<file path="src/rtl/rr_arb_mux.sv">
// rr_arb_mux: N-input round-robin arbitrated mux with valid/ready on every
// channel and a one-deep registered output stage.
// Optional feature macro: RR_ARB_MUX_LOCK_EN (packet lock using in_last/out_last).
module rr_arb_mux #(
    parameter int WIDTH      = 8,
    parameter int NUM_INPUTS = 4,
    parameter int SEL_W      = $clog2(NUM_INPUTS)
) (
    input  logic                  clk,
    input  logic                  reset,
    input  logic [NUM_INPUTS-1:0] in_valid,
    input  logic [WIDTH-1:0]      in_data [NUM_INPUTS-1:0],
    output logic [NUM_INPUTS-1:0] in_ready,
`ifdef RR_ARB_MUX_LOCK_EN
    input  logic [NUM_INPUTS-1:0] in_last,
    output logic                  out_last,
`endif
    output logic                  out_valid,
    output logic [WIDTH-1:0]      out_data,
    output logic [SEL_W-1:0]      out_sel,
    input  logic                  out_ready
);

    logic                  r_out_valid;
    logic [WIDTH-1:0]      r_out_data;
    logic [SEL_W-1:0]      r_out_sel;
    logic [SEL_W-1:0]      r_ptr;

    logic                  w_load;
    logic                  w_any;
    logic [SEL_W-1:0]      w_idx;
    logic [NUM_INPUTS-1:0] w_gnt;
    logic [SEL_W-1:0]      w_ptr_nxt;

`ifdef RR_ARB_MUX_LOCK_EN
    logic                  r_locked;
    logic [SEL_W-1:0]      r_lock_sel;
    logic                  r_out_last;
`endif

    // Fold ptr+offset back into 0..NUM_INPUTS-1 without relying on a power-of-two width.
    function automatic logic [SEL_W-1:0] f_wrap(input int v);
        return SEL_W'((v >= NUM_INPUTS) ? (v - NUM_INPUTS) : v);
    endfunction

    assign w_load = !r_out_valid | out_ready;

    // First valid channel at or after the priority pointer; a held lock overrides the scan.
    always_comb begin
        w_any = 1'b0;
        w_idx = '0;
        for (int k = 0; k < NUM_INPUTS; k++) begin
            if (!w_any && in_valid[f_wrap(int'(r_ptr) + k)]) begin
                w_any = 1'b1;
                w_idx = f_wrap(int'(r_ptr) + k);
            end
        end
`ifdef RR_ARB_MUX_LOCK_EN
        if (r_locked) begin
            w_any = in_valid[r_lock_sel];
            w_idx = r_lock_sel;
        end
`endif
    end

    // One-hot grant; ready is suppressed while stalled or in reset.
    always_comb begin
        w_gnt = '0;
        for (int i = 0; i < NUM_INPUTS; i++) begin
            w_gnt[i] = w_any & (w_idx == SEL_W'(i));
        end
        in_ready = (reset | !w_load) ? '0 : w_gnt;
    end

    assign w_ptr_nxt = (w_idx == SEL_W'(NUM_INPUTS - 1)) ? '0 : w_idx + SEL_W'(1);

    // Output register and arbitration state: load on transfer, drain when idle, hold on stall.
    always_ff @(posedge clk) begin
        if (reset) begin
            r_out_valid <= 1'b0;
            r_out_data  <= '0;
            r_out_sel   <= '0;
            r_ptr       <= '0;
`ifdef RR_ARB_MUX_LOCK_EN
            r_locked    <= 1'b0;
            r_lock_sel  <= '0;
            r_out_last  <= 1'b0;
`endif
        end else if (w_load) begin
            if (w_any) begin
                r_out_valid <= 1'b1;
                r_out_data  <= in_data[w_idx];
                r_out_sel   <= w_idx;
`ifdef RR_ARB_MUX_LOCK_EN
                r_out_last  <= in_last[w_idx];
                r_locked    <= !in_last[w_idx];
                r_lock_sel  <= w_idx;
                // Rotation only moves on once the packet is complete.
                if (in_last[w_idx]) r_ptr <= w_ptr_nxt;
`else
                r_ptr       <= w_ptr_nxt;
`endif
            end else begin
                r_out_valid <= 1'b0;
            end
        end
    end

    assign out_valid = r_out_valid;
    assign out_data  = r_out_data;
    assign out_sel   = r_out_sel;
`ifdef RR_ARB_MUX_LOCK_EN
    assign out_last  = r_out_last;
`endif

endmodule

</file>
<file path="config.mk">
export PLATFORM = asap7
export DESIGN_NAME = rr_arb_mux
export DESIGN_NICKNAME = d
export VERILOG_FILES = /design/src/rtl/rr_arb_mux.sv
export SDC_FILE = /design/constraint.sdc
export NUM_CORES = 1
export LEC_CHECK = 0
export BUFFER_PORTS_ARGS = -buffer_cell BUFx2_ASAP7_75t_R
export CAP_MARGIN = 20
export CELL_PAD_IN_SITES_DETAIL_PLACEMENT = 1
export CELL_PAD_IN_SITES_GLOBAL_PLACEMENT = 2
export CORE_AREA = 1 1 6.8 11.2
export CORNER = BC
export DETAILED_ROUTE_END_ITERATION = 16
export DIE_AREA = 0 0 7.8 12.2
export HOLD_SLACK_MARGIN = 2.0
export PLACE_DENSITY = 0.79
export SLEW_MARGIN = 20
export SYNTH_ARGS = -nofsm -noshare
export SYNTH_HDL_FRONTEND = slang
export SYNTH_SLANG_ARGS = --single-unit
</file>
<file path="constraint.sdc">
# times in ps, capacitances in fF
create_clock -name clk -period 220 [get_ports clk]
set_clock_uncertainty 15 [all_clocks]
set_input_delay 11 -clock clk [delete_from_list [all_inputs] [get_ports clk]]
set_output_delay 11 -clock clk [all_outputs]
set_load 3 [all_outputs]
</file>
Yosys cells after proc, flatten, opt, wreduce, memory -nomap -nowiden
Index checks and enable logic that the tools add are counted.
{ "word_totals": {"reg_bits": 13, "inputBits": 39} }
{ "classes": {"eq_ne": 3, "mux": 25, "n_addsub": 8, "bitwise": 6, "reduce_logical": 10, "magnitude_cmp": 9} }
{ "op_table": {"columns": ["cell", "n"], "rows": [
  ["$mux W2", 9],
  ["$bmux W8 S2", 1],
  ["$lt A2 B3 Y1 const B", 5],
  ["$ge A3 B3 Y1 const B", 3],
  ["$mux W1", 9],
  ["$bmux W1 S2", 4],
  ["$mux W8", 1],
  ["$sub A2 B1 Y2 const B", 4],
  ["$add A2 B2 Y3 const B", 2],
  ["$logic_not A1 Y1", 5],
  ["$and A1 B1 Y1", 4],
  ["$eq A2 B2 Y1 const B", 2],
  ["$mux W4", 1],
  ["$add A2 B1 Y3 const B", 1],
  ["$ge A2 B3 Y1 const B", 1],
  ["$logic_and A1 B1 Y1", 3],
  ["$add A2 B1 Y2 const B", 1],
  ["$eq A2 B1 Y1 const B", 1],
  ["$logic_not A2 Y1", 1],
  ["$or A1 B1 Y1", 2],
  ["$reduce_and A2 Y1", 1]
]} }

Depth between registers and ports, before layout
Gate-level depths: netlist of the first run.
{ "depth": {"word_depth": 17, "mapped_depth": 6, "ltp_nobuf": 5} }

Least setup slack after synthesis of the first run
No wires, ideal clock.
{ "synth_path": {"path_kind": "reg2reg", "from": "register r_ptr[1]", "to": "register r_ptr[0]", "stages_incl_launch_ff": 7, "setup_ps": 10.1, "t_required_ps": 194.9, "slack_ps": 29.3, "arrival_ps": 165.6, "n_path_buf": 1, "cell_sequence": "DFFHQNx1 > AND2x2 > AO21x1 > AO221x1 > BUFx3 > OR2x2 > OA211x2"} }
{ "synth_between": {"elab_chain_len": 16} }
{ "synth_lines": {"columns": ["element", "line", "source"], "rows": [
  ["start, declared", "27", "logic [SEL_W-1:0] r_ptr;"],
  ["start signal, assigned", "101", "r_ptr <= w_ptr_nxt;"],
  ["parallel branches: the longest is 16 deep, another holds $add A2 B1 Y3", null, null]
]} }
Several ways; the timed one is not identified. The select of a mux whose other input is x is not followed.
A chain may end at the register's enable or synchronous reset.

Worst setup path after layout of the first run
{ "layout_path": {"from": "register r_ptr[1]", "to": "output in_ready[1]"} }
{ "layout_between": {"elab_chain_len": 17} }
{ "layout_lines": {"columns": ["element", "line", "source"], "rows": [
  ["parallel branches: the longest is 15 deep, another holds $add A2 B1 Y3", null, null],
  ["$and A1 B1 Y1 *", "70", "w_gnt[i] = w_any & (w_idx == SEL_W'(i));"],
  ["$mux W4 *", "72", "in_ready = (reset | !w_load) ? '0 : w_gnt;"],
  ["end, declared", "13", "output logic [NUM_INPUTS-1:0] in_ready,"]
]} }
Every way passes the cells marked *. The select of a mux whose other input is x is not followed.

==> results of run 1 <==
==> registers in the layout (all words and copies together) (netlist names) <==
name and count:
out_data 8, out_sel 2, out_valid 1, r_ptr 2
==> placed cells by master, fill, tap and decap left out, types with 2 or more instances in the layout <==
cell type  Yosys  layout
AO22x1        16      15
AO221x1        9       9
BUFx3          4      13
OA211x2        3       3
AND3x1        10      10
AND4x1         2       2
NAND2x1        2       2
DFFHQNx1      13      12
AO21x1         4       4
BUFx2          2      73
NOR2x1         2       2
INVx1         19      19
AND2x2        19      18
OA21x2         2       2
AOI21x1        2       2
BUFx6f         0       2
==> layer usage <==
layer  vias up  global-route usage [%]  wire (um)
M1         586                       -          -
M2         748                   9.762        132
M3          73                   12.98        228
M4          29                   1.876         34
M5           0                   2.855         29
M6           0                       0          0
M7           -                       0          0
==> power groups by stage <==
stage	combinational, mW	sequential (mW)	clock [mW]
floorplan	0.109	0.120	0
global placement	0.144	0.120	0
detailed placement	0.147	0.120	0
CTS	0.171	0.117	0.0550
global route	0.190	0.118	0.0570
finish	0.180	0.117	0.0539
==> final cells by class <==
type | instances | area share [%]
multi-input combinational | 79 | 39.45
timing repair buffer | 84 | 28.75
sequential | 13 | 16.94
tap | 74 | 9.604
inverter | 20 | 3.958
clock buffer | 4 | 1.298
==> final timing paths <==
check | startpoint | endpoint | slack (ps) | cells after the start
worst min register to register | out_sel[0] | out_sel[0] | 34 | 3
worst max-delay path | r_ptr[1] | in_ready[1] | 2 | 6
worst min-delay path | reset | out_sel[0] | 2 | 4
worst max register to register | r_ptr[1] | out_data[1] | 3 | 8
==> timing repair <==
action                                  CTS  global route
endpoints found under the setup margin    4             5
setup buffers                             5             5
pin swaps                                 6             7
hold endpoints to repair                 11             0
hold buffers                             20             0
resized for setup                         3             8
cloned                                    0             0
==> logic make-up (layout without fill, tap and decap cells) <==
kind of cell | after synthesis | after routing | share of synthesized area, %
flops | 13 | 13 | 27.40
simple gates | 39 | 39 | 25.61
buf+inv | 26 | 108 | 10.01
xor+xnor | 1 | 1 | 1.159
compound gates | 39 | 39 | 35.83
==> worst min-delay path: cells and delay by family <==
family          cells  cell delay, ps
compound gates      1               6
buf+inv             3              43
==> per-stage QoR <==
step           hold slack (ps)  power, mW  util [%]  setup WS, ps
2_1_floorplan           -9.266     0.2286         -         29.26
3_3_place_gp             10.31     0.2643     34.01         17.27
3_5_place_dp             10.35     0.2671     34.01         12.61
4_1_cts                  2.942     0.3432     38.17        -2.835
5_1_grt                  2.466     0.3647     39.29        -3.792
6_report                 2.439     0.3514     39.29         2.221
==> flow_summary.ini, run 1 <==
[power]
comb_power_share_pct = 51.3
p_clk_share_pct = 15.3
p_leak_nw = 12.47
power_density_nw_per_um2 = 15640
seq_power_share_pct = 33.3
netSwitchingPower_mw = 0.1182
peakVddDrop_mv = 4.521
internal-power_mw = 0.2332
swShare_pct = 33.65

[floorplanning]
core.rowCount = 37
die_x_um = 7.800
dieArea_um2 = 95.16
floorplan.initialDensity_pct = 24.20
coreArea_um2 = 57.18
fp.dieH_um = 12.20
pin_count = 54

[timing]
max_slew_margin_pct = 83.17
report.final.hold_viol_count = 0
timing.final.crit_share_pct = 98.99
period_minus_slack_ps = 217.8
fmax_mhz = 4592
max_slew.worst_pin.slew_ps = 53.85
setup_violations = 0
rsz0062_at_grt = true
drv_slew = 0
tns_ps = 0

[global_routing]
grt_pass1_vias = 1532
track_usage_pct = 5.702
grt_max_degree = 19
grt-ovfl-total = 0
grt_pass1_wl_um = 690

[layout]
final_area_um2 = 22.47
n_fill_cell = 418
multi_input_area_um2 = 8.865
syn2layout_area_growth_pct = 62.39
num_antenna_cells = 0
regArea_um2 = 3.805
drive_gt1_share_pct = 60.00
fin_nets = 240
instances_no_fill = 274

[synthesis]
synth_nets = 157
synth_commonest_cells = AND2x2, INVx1, AO22x1, DFFHQNx1, AND3x1
synth_top_area_share_pct = 27.40
ys_async_sr_fraction_pct = 0
ys_seq_elements = 13
synthCells = 118
yosys_warnings = 1
synth_cell_types = 24
ys.flop_type = DFFHQNx1
synth.largest_area_cell = DFFHQNx1
avgSynthCellArea_um2 = 0.1173
yosysSeqAreaShare_pct = 27.40
synth_area_leaders = DFFHQNx1, AO22x1, AND2x2
syn_area_um2 = 13.84

[clock_network]
clkTransAtPathRegs_ps = 18
cts-root-buf = BUFx2
clock_sinks = 13
cts_tree = done
cts_buffers = 3
insertion_delay_ps = 31
h-tree-depth = 1
cts.path.max_buffers = 2

[setup_path]
slowest_delay_ps = 51
cp_data_arrival_time_ps = 192
worstSetupPathType = reg2out
critPathRequiredTime_ps = 194
path_delay_family = flip-flops
cp_slowest_cell = DFFHQNx2
start_kind = flip-flop
cp_num_buf_inv = 2
critPathCaptureType = primary output
path_max_fanout = 5
path_cells = AND2x2 > AO21x1 > BUFx3 > AOI22x1 > AND4x1 > BUFx3
cp_common_cell = BUFx3

[detailed_routing]
finalWirelength_um = 425
ant_nets = 0
drc = 0
routed_via_density = 5.241
via_count = 1436
drt_iter0_markers = 27
first_pass_iters = 2
wl_per_cell_um = 1.551

[placement]
dpl_cell_area_um2 = 19.45
portBuffers = 53
gp_congestion = 0.5502
dp.cells = 240
dp_hpwl_um = 340.1

[status]
outcome = complete, no violations

[worst_hold_path]
min_path_type = in2reg

[run]
max-cap-violations = 0
Note: power is estimated with default switching activity, not from simulation.
==> run 2: changes to the inputs <==
BUFFER_PORTS_ARGS = unset   (was -buffer_cell BUFx2_ASAP7_75t_R)
CORE_AREA = 1 1 7.4 10.2   (was 1 1 6.8 11.2)
DIE_AREA = 0 0 8.4 11.2   (was 0 0 7.8 12.2)
DONT_BUFFER_PORTS = 1   (was unset)
PLACE_DENSITY = 0.64   (was 0.79)
==> run 2 against run 1 <==
- combinational power down 13%
- count of clock-buffer cells in the layout unchanged
- first-iteration DRC count down 59%
- total power down 6.6%
- via count down 10%
- non-clock buffer count down 37
- worst setup slack better by 2.4 ps
- critical path depth down 1
- largest power group unchanged
==> flow_summary.ini, run 2 (synthesis results as in run 1) <==
[status]
outcome = complete, no violations

[run]
max-cap-violations = 0

[global_routing]
grt_pass1_wl_um = 619
grt_pass1_vias = 1413
track_usage_pct = 5.428
grt_max_degree = 21
grt-ovfl-total = 0

[floorplanning]
dieArea_um2 = 94.08
fp.dieH_um = 11.20
floorplan.initialDensity_pct = 24.37
core.rowCount = 33
pin_count = 54
coreArea_um2 = 56.77
die_x_um = 8.400

[setup_path]
critPathRequiredTime_ps = 194
cp_common_cell = AND2x2
path_cells = AND2x2 > AO21x1 > AO221x1 > BUFx4f > AND2x2
cp_data_arrival_time_ps = 189
start_kind = flip-flop
cp_slowest_cell = DFFHQNx1
cp_num_buf_inv = 1
worstSetupPathType = reg2out
path_delay_family = flip-flops
path_max_fanout = 20
critPathCaptureType = primary output
slowest_delay_ps = 48

[placement]
dp.cells = 180
pre_cts_ws_ps = 16.96
gp_congestion = 0.5137
portBuffers = 0
dp_hpwl_um = 302.3

[worst_hold_path]
min_path_type = in2reg

[power]
p_clk_share_pct = 16.9
netSwitchingPower_mw = 0.1133
seq_power_share_pct = 35.6
comb_power_share_pct = 47.5
swShare_pct = 34.52
power_density_nw_per_um2 = 17080
internal-power_mw = 0.2149
peakVddDrop_mv = 1.945
p_leak_nw = 10.19

[timing]
max_slew_margin_pct = 82.39
timing.final.crit_share_pct = 97.90
drv_slew = 0
period_minus_slack_ps = 215.4
whs_ps = 3.336
setup_violations = 0
tns_ps = 0
worst_slack_ps = 4.624
max_slew.worst_pin.slew_ps = 56.36
fmax_mhz = 4643
report.final.hold_viol_count = 0

[detailed_routing]
finalWirelength_um = 396
first_pass_iters = 2
wl_per_cell_um = 1.729
via_count = 1288
drc = 0
ant_nets = 0
routed_via_density = 5.624
drt_iter0_markers = 11

[layout]
instances_no_fill = 229
largest_reg_flops = 8
num_antenna_cells = 0
n_fill_cell = 361
syn2layout_area_growth_pct = 38.89
fin_util_pct = 33.85
most-common-layout-cells = BUFx2, INVx1, AND2x2
final_common_cell = BUFx2
drive_gt1_share_pct = 49.69
fin_nets = 203

[clock_network]
insertion_delay_ps = 31
cts_buffers = 3
cts.path.max_buffers = 2
h-tree-depth = 1
cts_tree = done
clkTransAtPathRegs_ps = 19
cts-root-buf = BUFx2
clock_sinks = 13
## run 2: stage by stage
stage | area, um2 | total power, mW
2_1_floorplan | 13.84 | 0.2286
3_3_place_gp | 15.44 | 0.2351
3_5_place_dp | 15.44 | 0.2367
4_1_cts | 18.97 | 0.3257
5_1_grt | 19.22 | 0.3397
6_report | 19.22 | 0.3282
## run 2: final cells by class
type | count | area, um2 | share of cell area, %
clock buffers | 4 | 0.2916 | 1.517
repair buffers | 47 | 3.528 | 18.36
well taps | 66 | 1.925 | 10.02
multi-input cells | 79 | 8.792 | 45.75
flip-flops and latches | 13 | 3.791 | 19.73
inverters | 20 | 0.8894 | 4.628
## run 2: timing repair
| action | in CTS | in global routing |
|---|---|---|
| endpoints found under the hold margin | 11 | 0 |
| endpoints found under the setup margin | 3 | 2 |
| hold buffers | 42 | 0 |
| setup buffers | 2 | 1 |
| resized for setup | 0 | 2 |
| pin swaps | 1 | 0 |
## run 2: worst paths after layout
path / start / end / slack (ps) / cells past startpoint
max: r_ptr[1] / in_ready[0] / 5 / 5
min: in_data[2] / out_data[2] / 3 / 4
max reg2reg: r_ptr[1] / out_data[3] / 12 / 7
min reg2reg: out_sel[1] / out_sel[1] / 43 / 2
## run 2: power by group through the flow
stage	clock (mW)	sequential, mW	combinational [mW]
after floorplan	0	0.120	0.109
after global placement	0	0.120	0.115
after detailed placement	0	0.120	0.116
after CTS	0.0560	0.117	0.153
after global routing	0.0581	0.118	0.164
final	0.0555	0.117	0.156
## run 2: layer usage
metal | up-vias | GRT usage, % | wire length [um]
M1 | 512 | - | -
M2 | 655 | 8.764 | 121
M3 | 88 | 11.70 | 194
M4 | 33 | 2.489 | 41
M5 | 0 | 3.558 | 38
M6 | 0 | 0 | 0
M7 | - | 0 | 0
## run 2: worst reg2reg max path: stages, from the launching register on
cell and delay, ps:
DFFHQNx1 48, AND2x2 21, AO21x1 19, AOI22x1 18, BUFx3 24, AO22x1 21, BUFx2 13, AO221x1 20
==> run 3: changes to the inputs <==
CTS_BUF_LIST = BUFx4_ASAP7_75t_R   (was unset)
==> run 3 against run 2 <==
- non-clock buffer count increased by 10
- flip-flop and latch count is the same
- sequential share of layout area decreased by 0.97 points
- worst hold slack better by 2.8 ps
- clock power up 34%
- utilization grew 1.7 points
- routed wire length rose by 2.3%
- worst setup slack gained 0.16 ps
- critical endpoint is now out_data[7]
- largest power group unchanged
- critical path type is now reg2reg
- cell area up 5.2%
==> flow_summary.ini, run 3 (synthesis results as in run 1) <==
[timing]
period_minus_slack_ps = 215.2
fmax_mhz = 4646
drv_slew = 0
max_slew.worst_pin.slew_ps = 56.99
setup_violations = 0
rsz0062_at_grt = true
tns_ps = 0
timing.final.crit_share_pct = 97.83
max_slew_margin_pct = 82.19
report.final.hold_viol_count = 0

[power]
netSwitchingPower_mw = 0.1170
power_density_nw_per_um2 = 18000
peakVddDrop_mv = 2.557
seq_power_share_pct = 32.1
swShare_pct = 32.16
comb_power_share_pct = 47.4
p_clk_share_pct = 20.5
internal-power_mw = 0.2468
p_leak_nw = 11.06

[layout]
instances_no_fill = 239
fin_nets = 213
drive_gt1_share_pct = 53.76
syn2layout_area_growth_pct = 46.05
largest_reg_flops = 8
final_area_um2 = 20.21
most-common-layout-cells = BUFx2, INVx1, AND2x2
num_antenna_cells = 0
fin_util_pct = 35.59
n_fill_cell = 354
final_common_cell = BUFx2

[global_routing]
grt_pass1_vias = 1469
grt_max_degree = 21
grt_pass1_wl_um = 631
top_usage_layer = M3
use_m4_pct = 2.262
grt-ovfl-total = 0
use_m3_pct = 12.37
m2_usage_pct = 8.646
track_usage_pct = 5.475

[floorplanning]
coreArea_um2 = 56.77
fp.dieH_um = 11.20
die_x_um = 8.400
dieArea_um2 = 94.08
pin_count = 54
core.rowCount = 33
floorplan.initialDensity_pct = 24.37

[setup_path]
regToRegStartpoint = r_ptr[1]
cp_data_arrival_time_ps = 235
start_kind = flip-flop
reg2regPathDepth = 8
r2r_slack_ps = 5
r2r-end = out_data[7]
critPathCaptureType = flip-flop
path_max_fanout = 20
crit_start = r_ptr[1]
worstSetupPathType = reg2reg
critPathRequiredTime_ps = 240

[clock_network]
cts_buffers = 3
cts_tree = done
clkTransAtPathRegs_ps = 13
cts.path.max_buffers = 2
insertion_delay_ps = 37
cts-root-buf = BUFx4
clock_sinks = 13
h-tree-depth = 1

[run]
max-cap-violations = 0

[detailed_routing]
drt_iter0_markers = 19
via_count = 1322
wl_per_cell_um = 1.695
ant_nets = 0
drc = 0
finalWirelength_um = 405
first_pass_iters = 2
routed_via_density = 5.531

[worst_hold_path]
holdPathStages = 3
hold_start = in_valid[3]
hold_path_end = out_sel[1]
min_path_type = in2reg

[placement]
dpl_cell_area_um2 = 15.44
portBuffers = 0
gp_congestion = 0.5137
dp_hpwl_um = 302.3
dp.cells = 180

[status]
outcome = complete, no violations
==> run 3: cell types whose count changed in the layout (fill, tap and decap cells not counted) <==
cell and delta:
AND3x1 -1, AND3x2 +1, AO22x1 -1, AO22x2 +1, BUFx2 +4, BUFx3 +1, BUFx4 +4, BUFx4f -1
BUFx6f +2
==> run 3: worst max-delay path, cell delays in order, from the launching register on <==
cell and delay, ps:
DFFHQNx1 46, AND2x2 20, AO21x1 19, AO221x1 24, BUFx6f 19, AO22x1 20
BUFx2 13, AO221x1 22, BUFx2 14
==> run 3: area by class of cell <==
| cell class | instances | area, um2 | area share (%) |
|---|---|---|---|
| clock buffer | 4 | 0.4082 | 2.020 |
| inverter | 20 | 0.8894 | 4.401 |
| multi-input combinational | 79 | 8.821 | 43.65 |
| sequential | 13 | 3.791 | 18.76 |
| tap | 66 | 1.925 | 9.524 |
| timing repair buffer | 57 | 4.374 | 21.65 |
==> run 3: what timing repair did <==
action / 4_1_cts / 5_1_grt
setup buffers: 3 / 2
hold buffers: 50 / 0
endpoints found under the setup margin: 4 / 10
hold endpoints to repair: 12 / 0
pin swaps: 1 / 1
resized for setup: 2 / 4
==> run 3: worst max-delay path by stage <==
stage	end
CTS	out_data[6]
detailed placement	r_ptr[0]
finish	out_data[7]
global placement	r_ptr[0]
floorplan	r_ptr[0]
global route	out_data[0]
==> run 3: routing by layer <==
| layer | up-vias | wire length, um |
|---|---|---|
| M4 | 34 | 39 |
| M1 | 532 | - |
| M5 | 0 | 39 |
| M2 | 669 | 125 |
| M6 | 0 | 0 |
| M7 | - | 0 |
| M3 | 87 | 201 |
==> run 3: power groups by stage <==
stage / Combinational, mW / Sequential (mW) / Clock, mW
2_1_floorplan: 0.109 / 0.120 / 0
3_3_place_gp: 0.115 / 0.120 / 0
3_5_place_dp: 0.116 / 0.120 / 0
4_1_cts: 0.166 / 0.117 / 0.0752
5_1_grt: 0.181 / 0.117 / 0.0772
6_report: 0.173 / 0.117 / 0.0746
==> run 3: metrics by stage <==
stage          total power [mW]  hold WS [ps]  setup slack, ps
2_1_floorplan            0.2286        -9.266            29.26
3_3_place_gp             0.2351        -8.060            20.34
3_5_place_dp             0.2367        -8.004            16.96
4_1_cts                  0.3590         6.606           0.6164
5_1_grt                  0.3761         7.449           -2.247
6_report                 0.3637         6.095            4.780
